### src/rtl/adder_sched_pkg.sv
// adder_sched_pkg: shared widths, scheduler state type and round-robin pick helper
package adder_sched_pkg;

    localparam int OP_WIDTH = 64;
    localparam int CNT_W    = 6;
    localparam int MAX_REQ  = 8;

    typedef enum logic [2:0] {
        IDLE,
        WAIT_IDLE,
        START,
        GAP,
        SHIFT,
        WAIT_RDY,
        RESP
    } sched_state_t;

    // Returns the first set index in mask at or after last+1, wrapping modulo n.
    // Walking offsets from far to near lets the nearest candidate overwrite the others.
    function automatic logic [2:0] rr_pick(input logic [MAX_REQ-1:0] mask, input logic [2:0] last, input int n);
        int k;
        rr_pick = '0;
        for (int i = MAX_REQ; i >= 1; i--) begin
            k = (int'(last) + i) % n;
            if (i <= n && mask[k]) rr_pick = 3'(k);
        end
    endfunction

endpackage

### src/rtl/adder_serial_scheduler_arb.sv
// rr_arbiter: one-hot round-robin grant starting after the previous winner
module rr_arbiter
    import adder_sched_pkg::*;
#(
    parameter  int N  = 4,
    localparam int IW = $clog2(N)
) (
    input  logic [N-1:0]  req,
    input  logic [IW-1:0] last_grant,
    input  logic          en,
    output logic [N-1:0]  grant,
    output logic [IW-1:0] grant_idx
);

    logic [2:0] pick;

    // Pick the next requester and expand it to a one-hot grant when enabled
    always_comb begin
        pick      = rr_pick(MAX_REQ'(req), 3'(last_grant), N);
        grant_idx = IW'(pick);
        grant     = (en && |req) ? (N'(1) << pick) : '0;
    end

endmodule

### src/rtl/adder_serial_scheduler.sv
// adder_serial_scheduler: time-shares one bit-serial adder among NUM_REQ requesters
module adder_serial_scheduler
    import adder_sched_pkg::*;
#(
    parameter  int NUM_REQ = 4,
    parameter  int TIMEOUT = 256,
    localparam int IW      = $clog2(NUM_REQ)
) (
    input  logic                        clk,
    input  logic                        rst_n,
    input  logic [NUM_REQ-1:0]          req_valid,
    input  logic [NUM_REQ*OP_WIDTH-1:0] req_a,
    input  logic [NUM_REQ*OP_WIDTH-1:0] req_b,
    input  logic [NUM_REQ-1:0]          req_cin,
    output logic [NUM_REQ-1:0]          req_ready,
    output logic                        resp_valid,
    output logic [IW-1:0]               resp_id,
    output logic [OP_WIDTH-1:0]         resp_sum,
    output logic                        resp_cout,
    output logic                        resp_err,
    output logic                        a_bit_in,
    output logic                        b_bit_in,
    output logic                        cin_in,
    output logic                        start_in,
    input  logic                        ready_out,
    input  logic [OP_WIDTH-1:0]         sum_out,
    input  logic                        cout_out,
    output logic                        busy
);

    localparam int            TW        = $clog2(TIMEOUT + 1);
    localparam logic [TW-1:0] T_LAST    = TW'(TIMEOUT - 1);
    localparam logic [IW-1:0] LAST_INIT = IW'(NUM_REQ - 1);

    sched_state_t        state;
    logic [CNT_W-1:0]    cnt;
    logic [CNT_W-1:0]    cnt_nx;
    logic [TW-1:0]       timer;
    logic [IW-1:0]       last_grant;
    logic [IW-1:0]       grant_idx;
    logic [OP_WIDTH-1:0] a_reg;
    logic [OP_WIDTH-1:0] b_reg;
    logic                cin_reg;

    assign cnt_nx = cnt + 1'b1;

    // Grants are only offered while idle; held low during reset so req_ready reads 0
    rr_arbiter #(.N(NUM_REQ)) u_arb (
        .req       (req_valid),
        .last_grant(last_grant),
        .en        (state == IDLE && rst_n),
        .grant     (req_ready),
        .grant_idx (grant_idx)
    );

    // Transaction FSM: grant, serialise the operands LSB first, then collect or time out the result
    always_ff @(posedge clk or negedge rst_n) begin
        if (!rst_n) begin
            state      <= IDLE;
            cnt        <= '0;
            timer      <= '0;
            last_grant <= LAST_INIT;
            a_reg      <= '0;
            b_reg      <= '0;
            cin_reg    <= 1'b0;
            start_in   <= 1'b0;
            a_bit_in   <= 1'b0;
            b_bit_in   <= 1'b0;
            cin_in     <= 1'b0;
            resp_valid <= 1'b0;
            resp_id    <= '0;
            resp_sum   <= '0;
            resp_cout  <= 1'b0;
            resp_err   <= 1'b0;
            busy       <= 1'b0;
        end else begin
            case (state)
                IDLE: if (|req_ready) begin
                    a_reg      <= req_a[grant_idx*OP_WIDTH +: OP_WIDTH];
                    b_reg      <= req_b[grant_idx*OP_WIDTH +: OP_WIDTH];
                    cin_reg    <= req_cin[grant_idx];
                    last_grant <= grant_idx;
                    busy       <= 1'b1;
                    state      <= WAIT_IDLE;
                end
                WAIT_IDLE: if (!ready_out) begin
                    start_in <= 1'b1;
                    cin_in   <= cin_reg;
                    state    <= START;
                end
                START: begin
                    start_in <= 1'b0;
                    state    <= GAP;
                end
                GAP: begin
                    cnt      <= '0;
                    a_bit_in <= a_reg[0];
                    b_bit_in <= b_reg[0];
                    state    <= SHIFT;
                end
                SHIFT: begin
                    cnt      <= cnt_nx;
                    a_bit_in <= (&cnt) ? 1'b0 : a_reg[cnt_nx];
                    b_bit_in <= (&cnt) ? 1'b0 : b_reg[cnt_nx];
                    timer    <= '0;
                    state    <= (&cnt) ? WAIT_RDY : SHIFT;
                end
                WAIT_RDY: if (ready_out || timer == T_LAST) begin
                    resp_sum   <= ready_out ? sum_out : '0;
                    resp_cout  <= ready_out & cout_out;
                    resp_err   <= !ready_out;
                    resp_id    <= last_grant;
                    resp_valid <= 1'b1;
                    cin_in     <= 1'b0;
                    state      <= RESP;
                end else begin
                    timer <= timer + 1'b1;
                end
                RESP: begin
                    resp_valid <= 1'b0;
                    busy       <= 1'b0;
                    state      <= IDLE;
                end
                default: state <= IDLE;
            endcase
        end
    end

endmodule

### config.mk
export PLATFORM = asap7
export DESIGN_NAME = adder_serial_scheduler
export DESIGN_NICKNAME = d
export VERILOG_FILES = /design/src/rtl/adder_sched_pkg.sv /design/src/rtl/adder_serial_scheduler_arb.sv /design/src/rtl/adder_serial_scheduler.sv
export SDC_FILE = /design/constraint.sdc
export NUM_CORES = 1
export LEC_CHECK = 0
export BUFFER_PORTS_ARGS = -buffer_cell BUFx4_ASAP7_75t_R
export CAP_MARGIN = 20
export CELL_PAD_IN_SITES_DETAIL_PLACEMENT = 0
export CELL_PAD_IN_SITES_GLOBAL_PLACEMENT = 1
export CORE_AREA = 1 1 25 25.2
export CORNER = BC
export DETAILED_ROUTE_END_ITERATION = 8
export DIE_AREA = 0 0 26 26.2
export GPL_ROUTABILITY_DRIVEN = 0
export PLACE_DENSITY = 0.87
export SLEW_MARGIN = 20
export SYNTH_ARGS = -nofsm -noshare
export SYNTH_HDL_FRONTEND = slang
export SYNTH_SLANG_ARGS = --single-unit
### constraint.sdc
# times in ps, capacitances in fF
create_clock -name clk -period 263 [get_ports clk]
set_input_delay 52.6 -clock clk [delete_from_list [all_inputs] [get_ports clk]]
set_output_delay 52.6 -clock clk [all_outputs]
set_load 5 [all_outputs]
Word level (Yosys, flattened, before mapping)
Index checks and enable logic that the tools add are counted.

Input bits: 588. Logic and storage cells: 119. Flip-flop bits (word level): 223.

Eq/ne operators: 11. Reduce and logical (&&, ||, !) cells: 26. $add $sub $neg: 6. Shift operators: 3. Muxes and demuxes: 45. Magnitude comparators: 6. Bitwise operators: 5.

Operator list (count): variable part select 256 x 9 -> 64 bit (2); two-way mux 64 bit (1); two-way mux 3 bit (7); < comparator 3 x 5 -> 1 bit (second input constant) (4); two-way mux 1 bit (19); case mux 3 bit (6 select lines) (1); case mux 9 bit (2 select lines) (1); binary-select mux 1 bit (select 3 bit) (4); binary-select mux 1 bit (select 6 bit) (2); case mux 1 bit (2 select lines) (6); case mux 6 bit (2 select lines) (1); AND reduction 2 bit (6); nonzero test 2 bit (6); adder 9 x 1 -> 9 bit (second input constant) (1); == test 3 bit (second input constant) (3); == test 9 x 8 -> 1 bit (second input constant) (1); two-way mux 9 bit (1); OR reduction 2 bit (4); OR reduction 4 bit (2); < comparator 6 x 7 -> 1 bit (second input constant) (1); adder 6 x 1 -> 6 bit (second input constant) (1); == test 3 x 2 -> 1 bit (second input constant) (2); != test 2 bit (second input constant) (3); AND reduction 3 bit (2); other kinds (15) (21).

Longest topological paths before layout
Gate-level depths: netlist of the first run.

Depth after elaboration: 15. Depth in mapped cells: 10.

Cells and area by module
A second synthesis of the first run with hierarchy kept.

Cells, all modules: 1811. Area total of the unflattened synthesis: 225.932 µm².

By module, submodules not included: adder_serial_scheduler (sequential area each 84.535 µm², cells each 1785, times used 1, area each 223.234 µm²); rr_arbiter (sequential area each 0.000 µm², cells each 26, times used 1, area each 2.697 µm²).

Worst setup path before layout of the first run
Ideal clock, no wire load.

Path kind: reg-to-output. From: register last_grant[0]. To: output req_ready[0]. Arrival: 194.8 ps. Slack: 15.6 ps. Path buffers: 2. Stages on the path, launching flop included: 8. Path through: DFFASRHQNx1 > NAND2x1 > OA21x2 > OA21x2 > BUFx2 > BUFx2 > AND2x2 > AND3x1.

Longest elaborated chain between the ends: 12. Elaborated cells between the ends (all ways): 30.

RTL lines: from (decl) (RTL line adder_serial_scheduler.sv:39) `logic [IW-1:0] last_grant;`; from (signal assigned) (RTL line adder_serial_scheduler.sv:82) `last_grant <= grant_idx;`; adder 2 x 1 -> 2 bit (RTL line adder_sched_pkg.sv:24) `k = (int'(last) + i) % n;`; OR reduction 2 bit (no line); AND 1 bit (no line); binary-select mux 1 bit (select 3 bit) (RTL line adder_sched_pkg.sv:25) `if (i <= n && mask[k]) rr_pick = 3'(k);`; two-way mux 1 bit (implied by the code) (2 in a row) (RTL line adder_sched_pkg.sv:25); two-way mux 3 bit (3 in a row) (RTL line adder_sched_pkg.sv:25); two-way mux 3 bit * (RTL line adder_sched_pkg.sv:25); << shifter 1 x 3 -> 4 bit * (RTL line adder_serial_scheduler_arb.sv:21) `grant = (en && |req) ? (N'(1) << pick) : '0;`; two-way mux 4 bit * (RTL line adder_serial_scheduler_arb.sv:21); to (decl) (RTL line adder_serial_scheduler.sv:15) `output logic [NUM_REQ-1:0] req_ready,`.

Every way passes the cells marked *; elsewhere a longest branch is shown, timed or not. The select of a mux whose other input is x is not followed.

Worst setup path in the final report of the first run
From: register last_grant[0]. To: register a_reg[12].

Longest elaborated chain between the ends: 14. Elaborated cells between the ends (all ways): 33.

RTL lines: adder 2 x 1 -> 2 bit (RTL line adder_sched_pkg.sv:24); OR reduction 2 bit (no line); AND 1 bit (no line); binary-select mux 1 bit (select 3 bit) (RTL line adder_sched_pkg.sv:25); two-way mux 1 bit (implied by the code) (2 in a row) (RTL line adder_sched_pkg.sv:25); two-way mux 3 bit (3 in a row) (RTL line adder_sched_pkg.sv:25); two-way mux 3 bit * (RTL line adder_sched_pkg.sv:25); parallel branches: the longest is 4 deep, another holds variable part select 256 x 9 -> 64 bit; to (signal assigned) (RTL line adder_serial_scheduler.sv:79) `a_reg <= req_a[grant_idx*OP_WIDTH +: OP_WIDTH];`; to (decl) (RTL line adder_serial_scheduler.sv:41) `logic [OP_WIDTH-1:0] a_reg;`.

Mark *: on every way between the ends. The select of a mux whose other input is x is not followed. A chain may end at the register's enable or synchronous reset.

==> metrics.txt, run 1 <==
core box area roughly 570 µm²; simple-gate area share of the yosys netlist 0.175; vias in the first global route 18700; worst hold path type primary input to flop; Hold Crit Start sum_out[31]; reg2reg path depth 10; outcome complete, but fails checks; Reg2Reg Launch Point last_grant[0]; Power Total 9.03 mW; CTS Root Cell BUFx8; Post-Syn Instances roughly 1600; Rel. slew slack 0.371; final hold violations 0; drt first pass iters 5; Die Y 26.2 µm; failing checks setup timing; largest family of logic cells by synthesized area compound AO/OA/AOI/OAI gates; RSZ-0062 raised after global routing true; Max Root-Sink Buffers 3; Residual DRC 0; Vias/cell 7.74; RR Endpoint a_reg[12]; Hold Path Cell Cnt 2; area leader, netlist DFFASRHQNx1; Final #Nets 3010; register area share after synthesis 0.391; Skew-Pair Late Insertion Delay 65 ps; mapped cell area ~220 µm²; final core utilization 0.535; crit path kind flop to flop; total track usage 0.129; Worst Path Required 319 ps; final worst-path cycle share 1.14; Max Cap Viol 0; H-tree depth 1; r2r setup slk -37 ps; number of CTS-inserted buffers 14; synthesized flop and latch total 223; Pleak approximately 170 nW; crit path time final 300 ps; TritonCTS clock tree done; Setup TNS -1477 ps; largest net degree at the start of global routing 122; clk slew on worst S/H paths between 15 and 20 ps; final wirelength 7630 µm; io pins 666; area share of fa/ha/maj cells after synthesis 0; startpoint types flop; critical path endpoint category flop; syn_area_per_cell between 0.1 and 0.15 µm²; worst clock skew 7.34 ps; Avg WL per Cell 2.93 µm; XOR/XNOR Fraction of Synth Area 0.00824; share of layout cells above drive strength 1 0.465; Yosys top cell area share 0.391; post-DP HPWL 5940 µm; first-pass GRT wire length 11000 µm; overall via count from detail_route ~20000; Post-Place Worst Slack -7.57 ps; die area 681 µm²; ANT cells 0; FP Rows 89; Final Hold Slack around 5.5 ps; Slew Viols, Final 0; DR iter-0 viols 695; PortBufs ~670; final worst slack -37.2 ps; Worst EP arrival about 360 ps; Clock Sinks 223; post-synthesis async set-or-reset flop share 1.00; Antenna Nets Post-Route 0; Worst VDD drop 7.75 mV; Synth area leaders DFFASRHQNx1, AO221x1, AO21x1; gr ovfl total 0; Worst Max-Slew Pin Slew 201 ps; Layout area overhead 42.5%; Netlist cell types 37; synth warn 1; fraction of the mapped netlist area in compound gates 0.345; Critical Path Fanout Max 39; Worst Hold End resp_sum[31]; DIE WIDTH 26 µm; most common cell in the synthesized netlist DFFASRHQNx1; Initial Utilization 0.376; Synth Flop Type DFFASRHQNx1; most frequent cells after synthesis DFFASRHQNx1, AO21x1, AND2x2; Final setup viols 71; Max Fclk 3.33 GHz; Power Dens Cells between 20000 and 30000 nW/µm²
-- cell type report --
class,count,area (µm²)
Tap cell,178,5.19
Multi-Input combinational cell,1082,117
Tie cell,223,9.75
Clock inverter,4,0.583
Clock buffer,18,4.91
Sequential cell,223,84.5
Inverter,109,4.80
Timing Repair Buffer,769,80.6
Fill cell,2907,267
-- repair_timing --
| action | in CTS | in global routing |
|---|---|---|
| hold buffers | 2 | 0 |
| setup endpoints to repair | 4 | 96 |
| hold endpoints to repair | 2 | 0 |
| pin swaps | 25 | 5 |
| cloned | 1 | 0 |
| resized for setup | 17 | 56 |
| setup buffers | 11 | 3 |
-- worst max-delay path by stage --
stage                  startpoint      endpoint  slack, ps
CTS                 last_grant[0]  req_ready[0]        -27
detailed placement   req_valid[3]     a_reg[12]         -8
floorplan           last_grant[0]  req_ready[0]         16
global route        last_grant[0]     a_reg[12]        -33
finish              last_grant[0]     a_reg[12]        -37
global placement     req_valid[3]      a_reg[1]         -5
-- placed cells by master (no fill, tap or decap), types with 10 or more instances in the layout --
master	netlist	layout
BUFx4	0	660
DFFASRHQNx1	223	223
TIEHIx1	1	223
AO21x1	206	206
AND2x2	196	149
NOR2x1	138	138
AO221x1	132	132
INVx1	107	107
AO32x1	98	98
AO22x1	67	67
OA21x2	64	64
BUFx3	31	58
AND2x4	0	47
BUFx6f	4	39
NAND2x1	32	30
OA211x2	29	29
OAI21x1	19	19
OR3x1	17	16
BUFx16f	0	14
OR2x2	11	11
AND3x1	12	10
-- cell families after synthesis --
group                     count (synthesis)
AOI/OAI and AO/OA                       647
xor gates and xnor gates                 11
buffers and inverters                   269
DFF                                     223
other                                     1
and+or+nand+nor                         424
-- where the power goes --
part / switching [mW] / total (mW) / internal, mW
Combinational: 2.57 / 5.50 / 2.93
Clock: 0.476 / 1.01 / 0.533
Sequential: 0.452 / 2.53 / 2.08
Total: 3.50 / 9.03 / 5.54
-- metal layers --
layer | vias to the layer above | global-route usage | wire length [µm]
M2 | 10800 | 0.294 | 2660
M4 | 382 | 0.0614 | 1170
M6 | 0 | 0 | 0
M1 | 7228 | - | -
M5 | 4 | 0.0427 | 468
M7 | - | 0 | 0
M3 | 1758 | 0.239 | 3330
-- critical path: stages, from the launching register on --
cell and delay, ps:
DFFASRHQNx1 51, NAND2x1 17, OA211x2 23, BUFx3 15
NOR3x2 13, BUFx6f 17, BUFx10 18, AND2x4 36
AO21x1 15, AO32x1 23, AO221x1 21
-- metrics by stage --
stage	instances	cell area [µm²]
after floorplan	1797	226
after global placement	2565	296
after detailed placement	2565	296
after CTS	2601	304
after global routing	2606	308
final	2606	308
Power figures use the tool's default switching activity.
==> inputs of run 2 (changes only) <==
--- a/config.mk
+++ b/config.mk
@@ -9,10 +9,10 @@
 export CAP_MARGIN = 20
 export CELL_PAD_IN_SITES_DETAIL_PLACEMENT = 0
 export CELL_PAD_IN_SITES_GLOBAL_PLACEMENT = 1
-export CORE_AREA = 1 1 25 25.2
+export CORE_AREA = 1.2 1.2 25.2 25.4
 export CORNER = BC
 export DETAILED_ROUTE_END_ITERATION = 8
-export DIE_AREA = 0 0 26 26.2
+export DIE_AREA = 0 0 26.4 26.6
 export GPL_ROUTABILITY_DRIVEN = 0
 export PLACE_DENSITY = 0.87
 export SLEW_MARGIN = 20
==> metrics.txt, run 2 (synthesis gave the netlist of run 1 again) <==
final worst slack -28.9 ps; RR Endpoint a_reg[17]; Max Fclk 3.43 GHz; startpoint types flop; DR iter-0 viols 801; crit path buf inv count 2; critical path endpoint category output port; Worst Hold End resp_sum[8]; Max Root-Sink Buffers 3; Residual DRC 0; slowest CP cell DFFASRHQNx1; Hold Crit Start sum_out[8]; vias in the first global route between 15000 and 20000; Skew-Pair Late Insertion Delay 65 ps; Power Dens Cells 29800 nW/µm²; post-route cell area 312 µm²; Layout area overhead 44.6%; clk slew on worst S/H paths 14 ps; PortBufs 665; final worst-path cycle share 1.11; Worst Path Required 210 ps; Placed Cells incl. Taps 2557; gr ovfl total 0; FP Rows approximately 90; ANT cells 0; Setup TNS -1253 ps; max incr delay on CP 50 ps; reg2reg path depth 12; overall via count from detail_route between 20000 and 25000; Vias/cell about 7.8; die area 702 µm²; grt M2 use 0.282; first-pass GRT wire length between 10000 and 15000 µm; Hold Path Cell Cnt 2; Reg2Reg Launch Point last_grant[0]; Clock Sinks 223; largest net degree at the start of global routing 93; Die Y 26.6 µm; M3 global-route usage 0.223; core box area 575 µm²; Cell Area, Placed 296 µm²; crit path kind flop to output port; Critical Path Fanout Max 3; H-tree depth 1; drt first pass iters 5; failing checks setup timing; Final Non-Filler Cells 2629; commonest cells after routing, fill and taps aside BUFx4, DFFASRHQNx1, TIEHIx1, AO21x1, AND2x2; Max Cap Viol 0; TritonCTS clock tree done; RSZ-0062 raised after global routing true; layer with the highest usage M2; share of layout cells above drive strength 1 0.471; worst hold path type primary input to flop; DIE WIDTH 26.4 µm; post-DP HPWL 5970 µm; worst clock skew 7.02 ps; CP top delay family simple AND/OR/NAND/NOR gates; final hold violations 0; M4 Usage GRT 0.0621; final wirelength 7790 µm; Avg WL per Cell 2.96 µm; io pins approximately 670; number of CTS-inserted buffers 14; r2r setup slk -23 ps; Initial Utilization 0.376; Rel. slew slack 0.284; Worst VDD drop 8.96 mV; most common cell after layout, fill and taps aside BUFx4; final core utilization 0.543; CTS Root Cell BUFx8; Antenna Nets Post-Route 0; Slew Viols, Final 0; Power Total 9.32 mW; Worst EP arrival 239 ps; Final #Nets 3031; Pleak 172 nW; Final setup viols 107; total track usage 0.123; crit path time final 292 ps; Cell Chain, Critical Path NAND2x1, OA211x2, OR3x4, BUFx12f, AND3x4, BUFx6f; outcome complete, but fails checks; Worst Max-Slew Pin Slew 229 ps
run 2: cell types whose count changed in the layout (fill, tap and decap cells not counted), sizes merged:
cell and change:
INV +1, BUF +21, CKINVDC +1
run 2: power breakdown:
part	internal (mW)	total, mW	switching [mW]
sequential	2.08	2.51	0.434
clock	0.524	1.01	0.488
combinational	3.14	5.79	2.65
total	5.74	9.32	3.58
run 2: metrics by stage:
step                      hold WS [ps]  setup slack [ps]
after floorplan                   26.8              15.6
after global placement            39.8             -11.6
after CTS                         1.83             -40.6
after global routing             0.661             -35.1
after detailed placement          39.9             -12.5
final                             5.52             -28.9
run 2: how the worst max path moves through the flow:
stage,slack (ps),startpoint,end,depth (start not counted)
2_1_floorplan,16,last_grant[0],req_ready[0],7
5_1_grt,-35,last_grant[0],req_ready[1],6
6_report,-29,last_grant[0],req_ready[1],6
4_1_cts,-41,last_grant[0],req_ready[1],6
3_5_place_dp,-12,req_valid[3],req_ready[3],9
3_3_place_gp,-12,req_valid[3],req_ready[3],9
run 2: area by class of cell:
class / instances / area, µm²
flip-flops and latches: 223 / 84.5
repair buffers: 790 / 85.8
clock buffers: 18 / 4.80
fillers: 2925 / 263
tie cells: 223 / 9.75
inverters: 109 / 4.81
multi-input cells: 1082 / 116
well taps: 178 / 5.19
clock inverters: 6 / 1.01
run 2: worst register-to-register path, stage by stage (launching register included):
cell and delay (ps):
DFFASRHQNx1 50, NAND2x1 11, OA211x2 29, OR3x4 37, BUFx12f 15, BUFx3 15, BUFx12f 15, BUFx12f 33
BUFx12f 14, AND2x2 13, AO221x1 21, OA21x2 14, AO21x1 14
run 2: timing repair:
action | 4_1_cts | 5_1_grt
pin swaps | 6 | 19
setup buffers | 6 | 25
hold buffers | 2 | 0
gates cloned | 1 | 15
gates resized for setup | 21 | 76
setup endpoints to repair | 7 | 133
hold endpoints to repair | 5 | 0
run 2: per-layer routing:
| metal | vias to the layer above | routed length (µm) |
|---|---|---|
| M4 | 363 | 1260 |
| M5 | 0 | 472 |
| M7 | - | 0 |
| M2 | 10800 | 2700 |
| M1 | 7272 | - |
| M3 | 1994 | 3360 |
| M6 | 0 | 0 |
